==> src/rtl/muldiv_unit_pkg.sv <==
// rtl/muldiv_unit_pkg.sv - shared width, operation and state types for the mul/div unit
package muldiv_unit_pkg;

   localparam int WIDTH = 32;

   typedef enum logic [1:0] {
      MULT  = 2'd0,
      MULTU = 2'd1,
      DIV   = 2'd2,
      DIVU  = 2'd3
   } muldiv_op_e;

   typedef enum logic [1:0] {
      IDLE = 2'd0,
      RUN  = 2'd1,
      FIX  = 2'd2
   } muldiv_state_e;

   // Two's-complement magnitude; 0x80000000 maps to itself, which reads correctly as unsigned.
   function automatic logic [WIDTH-1:0] abs_val(input logic [WIDTH-1:0] v);
      return v[WIDTH-1] ? -v : v;
   endfunction

endpackage

==> src/rtl/muldiv_datapath.sv <==
// rtl/muldiv_datapath.sv - shift-add multiply / restoring divide accumulator with sign fixup
module muldiv_datapath
   import muldiv_unit_pkg::*;
(
   input  logic             clk,
   input  logic             nrst,
   input  logic             load,
   input  logic             step,
   input  muldiv_op_e       op,
   input  logic [WIDTH-1:0] rs_data,
   input  logic [WIDTH-1:0] rt_data,
   output logic [WIDTH-1:0] res_hi,
   output logic [WIDTH-1:0] res_lo
);

   // Multiply: acc = {partial product, remaining multiplier bits}.
   // Divide:   acc = {partial remainder, dividend bits shifting into quotient bits}.
   logic [2*WIDTH-1:0] acc_q, acc_d;
   logic [WIDTH-1:0]   opb_q, opb_d;
   logic               is_div_q, is_div_d;
   logic               quo_neg_q, quo_neg_d;
   logic               rem_neg_q, rem_neg_d;

   logic               is_div, is_signed, dbz;
   logic [WIDTH-1:0]   a_mag, b_mag;
   logic [WIDTH:0]     sum, shifted, diff;
   logic [2*WIDTH-1:0] prod;
   logic [WIDTH-1:0]   quo, rem;

   // Operand latch on issue, then one multiply or divide step per RUN cycle
   always_comb begin
      is_div    = op[1];
      is_signed = ~op[0];
      dbz       = is_div && (rt_data == '0);
      // A zero divisor keeps the raw dividend so the remainder comes out as rs_data unchanged.
      a_mag     = (is_signed && !dbz) ? abs_val(rs_data) : rs_data;
      b_mag     = is_signed ? abs_val(rt_data) : rt_data;

      sum       = {1'b0, acc_q[2*WIDTH-1:WIDTH]} + {1'b0, (acc_q[0] ? opb_q : '0)};
      shifted   = acc_q[2*WIDTH-1:WIDTH-1];
      diff      = shifted - {1'b0, opb_q};

      acc_d     = acc_q;
      opb_d     = opb_q;
      is_div_d  = is_div_q;
      quo_neg_d = quo_neg_q;
      rem_neg_d = rem_neg_q;
      if (load) begin
         acc_d     = {{WIDTH{1'b0}}, (is_div ? a_mag : b_mag)};
         opb_d     = is_div ? b_mag : a_mag;
         is_div_d  = is_div;
         quo_neg_d = is_signed && !dbz && (rs_data[WIDTH-1] ^ rt_data[WIDTH-1]);
         rem_neg_d = is_signed && !dbz && rs_data[WIDTH-1];
      end else if (step) begin
         if (!is_div_q)
            acc_d = {sum, acc_q[WIDTH-1:1]};
         else if (!diff[WIDTH])
            acc_d = {diff[WIDTH-1:0], acc_q[WIDTH-2:0], 1'b1};
         else
            acc_d = {shifted[WIDTH-1:0], acc_q[WIDTH-2:0], 1'b0};
      end
   end

   // Accumulator and operand registers
   always_ff @(posedge clk or negedge nrst) begin
      if (!nrst) begin
         acc_q     <= '0;
         opb_q     <= '0;
         is_div_q  <= 1'b0;
         quo_neg_q <= 1'b0;
         rem_neg_q <= 1'b0;
      end else begin
         acc_q     <= acc_d;
         opb_q     <= opb_d;
         is_div_q  <= is_div_d;
         quo_neg_q <= quo_neg_d;
         rem_neg_q <= rem_neg_d;
      end
   end

   // Sign fixup of the finished magnitudes, selected onto HI/LO
   always_comb begin
      prod   = quo_neg_q ? -acc_q : acc_q;
      quo    = quo_neg_q ? -acc_q[WIDTH-1:0] : acc_q[WIDTH-1:0];
      rem    = rem_neg_q ? -acc_q[2*WIDTH-1:WIDTH] : acc_q[2*WIDTH-1:WIDTH];
      res_hi = is_div_q ? rem : prod[2*WIDTH-1:WIDTH];
      res_lo = is_div_q ? quo : prod[WIDTH-1:0];
   end

endmodule

==> src/rtl/muldiv_unit.sv <==
// rtl/muldiv_unit.sv - iterative multiply/divide unit with HI/LO registers and pipeline stall
module muldiv_unit
   import muldiv_unit_pkg::*;
#(
   parameter int ITERATIONS = WIDTH
) (
   input  logic             clk,
   input  logic             nrst,
   input  logic             start,
   input  muldiv_op_e       op,
   input  logic [WIDTH-1:0] rs_data,
   input  logic [WIDTH-1:0] rt_data,
   input  logic             read_hi,
   input  logic             read_lo,
   input  logic             write_hi,
   input  logic             write_lo,
   input  logic             flush,
   output logic             busy,
   output logic             stall,
   output logic             done,
   output logic [WIDTH-1:0] hi,
   output logic [WIDTH-1:0] lo
);

   localparam int CW = $clog2(ITERATIONS);

   muldiv_state_e    state_q, state_d;
   logic [CW-1:0]    counter_q, counter_d;
   logic [WIDTH-1:0] hi_q, hi_d, lo_q, lo_d;
   logic             done_q, done_d;
   logic             load, step;
   logic [WIDTH-1:0] res_hi, res_lo;

   muldiv_datapath u_datapath (
      .clk     (clk),
      .nrst    (nrst),
      .load    (load),
      .step    (step),
      .op      (op),
      .rs_data (rs_data),
      .rt_data (rt_data),
      .res_hi  (res_hi),
      .res_lo  (res_lo)
   );

   // State, step counter, HI/LO and done registers
   always_ff @(posedge clk or negedge nrst) begin
      if (!nrst) begin
         state_q   <= IDLE;
         counter_q <= '0;
         hi_q      <= '0;
         lo_q      <= '0;
         done_q    <= 1'b0;
      end else begin
         state_q   <= state_d;
         counter_q <= counter_d;
         hi_q      <= hi_d;
         lo_q      <= lo_d;
         done_q    <= done_d;
      end
   end

   // Next state: flush beats start in IDLE and aborts RUN/FIX
   always_comb begin
      state_d   = state_q;
      counter_d = counter_q;
      case (state_q)
         IDLE: begin
            if (start && !flush) begin
               state_d   = RUN;
               counter_d = CW'(ITERATIONS - 1);
            end
         end
         RUN: begin
            if (flush)
               state_d = IDLE;
            else if (counter_q == '0)
               state_d = FIX;
            else
               counter_d = counter_q - CW'(1);
         end
         FIX:     state_d = IDLE;
         default: state_d = IDLE;
      endcase
   end

   // FSM outputs: busy, stall and datapath strobes
   always_comb begin
      busy  = (state_q != IDLE);
      stall = busy && (start || read_hi || read_lo || write_hi || write_lo);
      load  = (state_q == IDLE) && start && !flush;
      step  = (state_q == RUN) && !flush;
   end

   // HI/LO update: operation result on FIX, MTHI/MTLO when idle and no start
   always_comb begin
      hi_d   = hi_q;
      lo_d   = lo_q;
      done_d = 1'b0;
      if (state_q == FIX && !flush) begin
         hi_d   = res_hi;
         lo_d   = res_lo;
         done_d = 1'b1;
      end else if (state_q == IDLE && !start) begin
         if (write_hi) hi_d = rs_data;
         if (write_lo) lo_d = rs_data;
      end
   end

   assign done = done_q;
   assign hi   = hi_q;
   assign lo   = lo_q;

   // Decode never issues a mul/div together with MTHI/MTLO
   start_mt_exclusive: assert property (@(posedge clk) disable iff (!nrst)
      !(state_q == IDLE && start && (write_hi || write_lo)));

endmodule
==> config.mk <==
export PLATFORM = ihp-sg13g2
export DESIGN_NAME = muldiv_unit
export DESIGN_NICKNAME = d
export VERILOG_FILES = /design/src/rtl/muldiv_unit_pkg.sv /design/src/rtl/muldiv_datapath.sv /design/src/rtl/muldiv_unit.sv
export SDC_FILE = /design/constraint.sdc
export NUM_CORES = 1
export LEC_CHECK = 0
export ABC_AREA = 0
export ABC_CLOCK_PERIOD_IN_PS = 8300
export BUFFER_PORTS_ARGS = -buffer_cell sg13g2_buf_4
export CAP_MARGIN = 20
export CORE_MARGIN = 18
export CORE_UTILIZATION = 47
export CTS_BUF_LIST = sg13g2_buf_16
export CTS_CLUSTER_SIZE = 5
export DETAILED_ROUTE_END_ITERATION = 6
export PLACE_DENSITY = 0.72
export SYNTH_ARGS = -nofsm -noshare
export SYNTH_HDL_FRONTEND = slang
export SYNTH_SLANG_ARGS = --single-unit
==> constraint.sdc <==
create_clock -name clk -period 8.3 [get_ports clk]
set_clock_uncertainty 0.1 [all_clocks]
set_input_delay 0.415 -clock clk [delete_from_list [all_inputs] [get_ports clk]]
set_output_delay 0.415 -clock clk [all_outputs]
set_load 0.05 [all_outputs]
==> results of run 1 <==
-- metal layers --
layer   share of wire, %  routed length, µm  vias up
Metal5              0.23                169        -
Metal4               6.9               5060       31
Metal3                46              33900      833
Metal2                47              34500     7717
Metal1                 -                  -     8051
-- registers in the layout, summed over array words and instances, names as in the netlist --
name and flops:
counter_q 5, done 1, hi 32, lo 32
state_q 2, u_datapath.acc_q 64, u_datapath.is_div_q 1, u_datapath.opb_q 32
u_datapath.quo_neg_q 1, u_datapath.rem_neg_q 1
-- kinds of logic (layout without fill, tap and decap cells) --
family	after synthesis	in the layout	synth area share, %
buffers and inverters	388	508	10.3
AOI/OAI and AO/OA	636	636	21.4
DFF	171	171	28.8
and+or+nand+nor	787	787	23.4
muxes	74	74	4.61
xor gates and xnor gates	232	232	11.6
-- power groups by stage --
stage	sequential (mW)	clock (mW)	combinational [mW]
finish	1.60	1.20	2.07
global route	1.62	1.24	2.25
CTS	1.60	1.20	2.04
detailed placement	1.60	0	2.02
global placement	1.60	0	1.98
floorplan	1.57	0	1.57
-- worst register-to-register path, stage delays in order (launching register included) --
cell	delay [ns]
dfrbpq_1	0.22
buf_1	0.19
nor2b_1	0.11
nor4_1	0.33
nand4_1	0.20
a21oi_1	0.19
nand3b_1	0.18
nand4_1	0.34
nand4_1	0.18
a22oi_1	0.11
nor4_1	0.46
buf_1	0.29
buf_1	0.23
nor4_1	0.11
xnor2_1	0.08
a21oi_1	0.09
a21o_1	0.12
-- cells in the final DEF, fill, tap and decap left out, drive strengths merged --
master and n:
or2 26, and2 53, a21o 45, and4 10, inv 88, nand2b 41, nand3 36, nor2b 39
nand2 208, dfrbpq 171, buf 420, xor2 61, mux2 74, o21ai 257, nand4 24, nor3 47
nor4 34, xnor2 171, or3 13, a21oi 226, a221oi 22, nor2 231, and3 6, a22oi 86
nand3b 7, or4 12
-- final timing paths --
check                           slack [ns]                   end  depth (start not counted)                  from
worst min-delay path                  0.20            state_q[1]                          1          counter_q[4]
worst min register to register        0.20            state_q[1]                          1          counter_q[4]
max in group asynchronous             6.75  u_datapath.opb_q[16]                          6                  nrst
worst max register to register        4.65  u_datapath.acc_q[37]                         16  u_datapath.acc_q[44]
worst max-delay path                  4.65  u_datapath.acc_q[37]                         16  u_datapath.acc_q[44]
min in group asynchronous             0.23                lo[22]                          1                  nrst
-- final cells by class --
| type | instances | share of cell area (%) |
|---|---|---|
| clock buffer | 49 | 6.83 |
| clock inverter | 11 | 0.184 |
| inverter | 77 | 1.30 |
| multi-input combinational | 1729 | 54.5 |
| sequential | 171 | 25.8 |
| timing repair buffer | 371 | 11.4 |
-- metrics by stage --
step	worst slack [ns]	hold slack (ns)	instance area [µm²]	instances
floorplan	5.52	0.159	29100	2288
global placement	4.73	0.183	30200	2348
detailed placement	4.63	0.184	30200	2348
global route	4.31	0.201	32500	2408
finish	4.65	0.204	32500	2408
CTS	4.72	0.201	32500	2408
==> impl_results.md, run 1 <==
* Status: complete, but fails checks
* Violated checks: fanout limit
* Combinational power share at between 40% and 50%
* Synth top area share at between 20% and 30%
* Cell family with the largest share of critical-path delay: simple AND/OR/NAND/NOR gates
* Slew margin rel. at between 70% and 80%
* Chip Width at approximately 280 µm
* Critical Path AT at ~3.7 ns
* Clk root buf: buf_16
* Leading post-synthesis cells by cell area: dfrbpq_1 29%, xnor2_1 8.5%, o21ai_1 8.0%
* Max Slew Vio Count at 0
* Final GP Congestion at between 0.5 and 0.6
* Part of the power in registers at around a third
* Pins over their fanout limit at 1
* Clock Path Buffers at 3
* Most instantiated cells after synthesis: 257 x o21ai_1, 239 x buf_1, 229 x nor2_1
* Post-CTS setup buffer count at 0
* Setup CP Type: reg2reg
* Worst path max stage delay at 0.46 ns
* Area growth syn-to-layout at 11.7%
* Core area at 61100 µm²
* Seq. cell area at 8380 µm²
* Fill count at 3451
* Total GRT Usage at a little under an eighth
* Synthesis-stage register bit count at between 150 and 200
* Period utilisation layout at 43.9%
* DP Wirelength at 58.9 mm
* Post-route minimum period at between 3 and 4 ns
* PwrDens at roughly 150 nW/µm²
* Initial Utilization at a little under half
* Syn Nets at 2362
* Cells after Synth at between 2000 and 2500
* Main synth FF type: dfrbpq_1
* Drt drc at 0
* Metal2 Usage GRT at 27.9%
* Startpoint Class: flip-flop
* Max Fclk at between 200 and 300 MHz
* Final Power at 4.87 mW
* Synth Cell Area at ~29000 µm²
* Sw frac at a little under two fifths
* Worst-Skew Late Latency at 0.29 ns
* Via density at 6.91
* Buffers on Ports at 140
* Max IR drop VDD at 5.89 mV
* YS warnings at 1
* Fin util at 53.2%
* Unrepaired setup endpoints after global routing: false
* Metal3 usage at 19.2%
* First-pass GRT wire length at 112 mm
* DRT iter0 DRCs at about 1300
* Gr ovfl total at 0
* # hold bufs at CTS at 0
* Row cnt at 65
* Worst endpoint required time at 8.38 ns
* IO Pins at between 100 and 150
* DRT Pass-1 Iters at 7
* Cell Chain, Critical Path: buf_1 > nor2b_1 > nor4_1 > nand4_1 > a21oi_1 > nand3b_1 > nand4_1 > nand4_1 > a22oi_1 > nor4_1 > buf_1 > buf_1 > nor4_1 > xnor2_1 > a21oi_1 > a21o_1
* Largest net degree at the start of global routing at 17
* Post-synthesis sequential area ratio at ~29%
* Nets at around 2500
* # clock sinks at 171
* Most frequent cell after synthesis: o21ai_1
* Post-CTS sizing at 0
* Total die area at 81200 µm²
* Die Ht at about 280 µm
* Clk pwr share at between 20% and 30%
* Buf+Inv Stages, Crit Path at 3
* P_leak at 1990 nW
* GRT busiest layer: Metal2
* Worst Hold Class: reg2reg
* Total wire length at between 70 and 80 mm
* Vias in the first global route at 15997
* Clock slew at reported path FFs at roughly 0.020 ns
* Slew @ Worst Pin at about 0.68 ns
* Initial antenna violation count at 0
* H-tree levels at 5
* CP max FO at 8
* MaxCap Viol Count at 0
* CTS tree: built
* Synth unique cells at 36
* Metal4 Use GR at less than 1%
* Endpoints failing setup at 0
* Leading area contributor after synthesis: dfrbpq_1
* Well Taps at 0
* Multi-input gate area at 17700 µm²
* Psw at 1.79 mW
* Wire per inst at 30.6 µm
* Final hold vios at 0
* DRT antenna net count at 0
* Cell Int Power at ~3.1 mW
* Via count at ~17000
* Setup TNS Final at 0 ns
* CP endpoint kind: flip-flop
* Avg Cell Area, Syn at between 10 and 15 µm²
* Share of cells above drive strength 1 at 8.76%
* Slowest library cell on the worst path: nor4_1
* Num CTS Buffers at just under 50
* Antenna Cells at 0
(Power assumes the default switching activity.)
==> run 2: changes to the inputs <==
- ABC_CLOCK_PERIOD_IN_PS: 8300 -> 2950
- PLACE_DENSITY: 0.72 -> 0.75
- clock period: 8.3 -> 2.95 ns (I/O delays scaled with it)
==> impl_results.md, run 2 (synthesized netlist as in run 1, its figures left out) <==
* MaxCap Viol Count at 0 (unchanged)
* Final hold vios at 0 (unchanged)
* Clk pwr share at 24.2% (was 24.6%)
* Chip Width at 285 µm (unchanged)
* DRT Pass-1 Iters at 5 (was 7)
* Violated checks: fanout limit (unchanged)
* Largest net degree at the start of global routing at 17 (unchanged)
* Worst-Skew Late Latency at 0.29 ns (about the same)
* Fill count at 3372 (was 3451)
* Area growth syn-to-layout at 14.1% (was 11.7%)
* Endpoints failing setup at 0 (unchanged)
* Period utilisation layout at between 90% and 100%
* Well Taps at 0 (unchanged)
* Clk root buf: buf_16 (unchanged)
* Slowest library cell on the worst path: dlygate4sd3_1 (was nor4_1)
* Worst Hold Class: in2reg (was reg2reg)
* P_leak at 1970 nW (was 1990 nW)
* Commonest cells after routing, fill and taps aside: 264 x buf_1, 257 x o21ai_1, 228 x nor2_1 (was 257 x o21ai_1, 231 x buf_1, 229 x nor2_1)
* Total wire length at 75.0 mm (was 73.7 mm)
* Max IR drop VDD at 9.78 mV (was 5.89 mV)
* Num CTS Buffers at 49 (unchanged)
* Worst endpoint required time at 3.01 ns (was 8.38 ns)
* RR Startpoint: u_datapath.acc_q[2] (was u_datapath.acc_q[44])
* Row cnt at 65 (unchanged)
* Initial antenna violation count at 0 (unchanged)
* Largest register by flop count: u_datapath.acc_q (unchanged)
* Slew @ Worst Pin at 0.680 ns (was 0.677 ns)
* Max Slew Vio Count at 0 (unchanged)
* Total die area at 81200 µm² (unchanged)
* H-tree levels at 5 (unchanged)
* Post-route minimum period at 2.80 ns
* Slew margin rel. at 72.9% (was 73.0%)
* Final Cell Area at 33200 µm² (was 32500 µm²)
* Hold Worst Slack at 0.0442 ns (was 0.204 ns)
* Part of the power in registers at 32.3% (was 32.9%)
* Critical hold path startpoint: rs_data[14] (was counter_q[4])
* DRT antenna net count at 0 (unchanged)
* Total GRT Usage at 12.0% (was 11.7%)
* Gr ovfl total at 0 (unchanged)
* First-pass GRT wire length at 116 mm (was 112 mm)
* Via density at 6.92 (was 6.91)
* Drt drc at 0 (unchanged)
* Via count at 17157 (was 16632)
* Cell Int Power at 8.82 mW (was 3.08 mW)
* Seq. cell area at 8380 µm² (unchanged)
* Critical Path AT at 2.87 ns (was 3.72 ns)
* Pins over their fanout limit at 1 (unchanged)
* CTS tree: built (unchanged)
* Buffers on Ports at 140 (unchanged)
* Psw at 5.12 mW (was 1.79 mW)
* Worst path max stage delay at 0.39 ns (was 0.46 ns)
* Final GP Congestion at 0.564 (was 0.549)
* DRT iter0 DRCs at 1199 (was 1324)
* Wire per inst at 30.3 µm (was 30.6 µm)
* Vias in the first global route at 16507 (was 15997)
* Core area at 61100 µm² (unchanged)
* Clock slew at reported path FFs at 0.02 ns (about the same)
* # clock sinks at 171 (unchanged)
* Max reg flops at 64 (unchanged)
* Unrepaired setup endpoints after global routing: true (was false)
* Most common cell after layout, fill and taps aside: buf_1 (was o21ai_1)
* Sw frac at 36.7% (was 36.8%)
* Combinational power share at 43.6% (was 42.5%)
* IO Pins at 141 (unchanged)
* Max Fclk at approximately 360 MHz
* Setup CP Type: in2reg (was reg2reg)
* PwrDens at 419 nW/µm² (was 150 nW/µm²)
* Setup TNS Final at 0 ns (unchanged)
* First element of the critical path: rs_data[1] (was u_datapath.acc_q[44])
* Antenna Cells at 0 (unchanged)
* Share of cells above drive strength 1 at 10.1% (was 8.76%)
* Clock Path Buffers at 3 (unchanged)
* Placed Area at 30700 µm² (was 30200 µm²)
* Startpoint Class: primary input (was flip-flop)
* Cell Chain, Critical Path: buf_4 > or4_1 > nor4_2 > nand4_1 > nor4_2 > nand4_1 > or3_1 > nor2_2 > nand2b_2 > or3_1 > nor3_1 > o21ai_1 > dlygate4sd3_1 > o21ai_1 (was buf_1 > nor2b_1 > nor4_1 > nand4_1 > a21oi_1 > nand3b_1 > nand4_1 > nand4_1 > a22oi_1 > nor4_1 > buf_1 > buf_1 > nor4_1 > xnor2_1 > a21oi_1 > a21o_1)
* Status: complete, but fails checks (unchanged)
* Multi-input gate area at 17800 µm² (was 17700 µm²)
* CP endpoint kind: flip-flop (unchanged)
* Die Ht at 285 µm (unchanged)
* Initial Utilization at 47.7% (unchanged)
* CP max FO at 5 (was 8)
* DP Wirelength at 60.3 mm (was 58.9 mm)
* Nets at 2544 (was 2473)
run 2: cell types whose count changed in the layout (fill, tap and decap cells not counted), moves of 2 or more:
cell	change
nor4_1	-3
buf_4	+4
buf_1	+33
nor4_2	+3
buf_2	+28
nor3_2	+2
dlygate4sd3_1	+6
nor3_1	-2
run 2: final timing paths:
check	endpoint	slack (ns)	depth (start not counted)
min reg2reg	state_q[1]	0.19	1
min	u_datapath.acc_q[14]	0.04	3
max	u_datapath.opb_q[31]	0.15	14
min in group asynchronous	lo[23]	0.35	2
max in group asynchronous	lo[1]	1.40	6
max reg2reg	hi[13]	0.16	14
run 2: area by class of cell:
type | count | area share, %
Multi-Input combinational cell | 1729 | 53.5
Sequential cell | 171 | 25.2
Timing Repair Buffer | 442 | 13.1
Clock buffer | 49 | 6.69
Inverter | 77 | 1.27
Clock inverter | 11 | 0.180
run 2: power groups by stage:
stage | Combinational (mW) | Clock, mW | Sequential (mW)
after floorplan | 4.41 | 0 | 4.41
after global placement | 5.71 | 0 | 4.49
after detailed placement | 5.83 | 0 | 4.50
after CTS | 5.89 | 3.37 | 4.49
after global routing | 6.61 | 3.47 | 4.57
final | 6.07 | 3.37 | 4.50
run 2: timing repair:
item / CTS / global route
hold buffers: 6 / 0
setup buffers: 0 / 5
hold endpoints to repair: 8 / 0
resized for setup: 0 / 18
setup endpoints to repair: 0 / 33
run 2: critical path, delay by kind of cell:
kind | cells | cell delay [ns]
AOI/OAI and AO/OA | 2 | 0.16
buffers and inverters | 2 | 0.46
and+or+nand+nor | 10 | 2.09
run 2: routing by layer:
layer | global-route usage, % | wire [µm] | up-vias
Metal5 | 0.0424 | 375 | -
Metal1 | - | - | 8203
Metal2 | 28.5 | 34400 | 7987
Metal4 | 0.853 | 6160 | 37
Metal3 | 19.7 | 34000 | 930
run 2: per-stage QoR:
step	cells	power, mW	setup WS, ns	util [%]
2_1_floorplan	2288	8.81	0.168	-
3_3_place_gp	2408	10.2	0.136	50.3
3_5_place_dp	2408	10.3	0.0790	50.3
4_1_cts	2474	13.7	0.110	54.2
5_1_grt	2479	14.7	-0.0191	54.4
6_report	2479	13.9	0.148	54.4
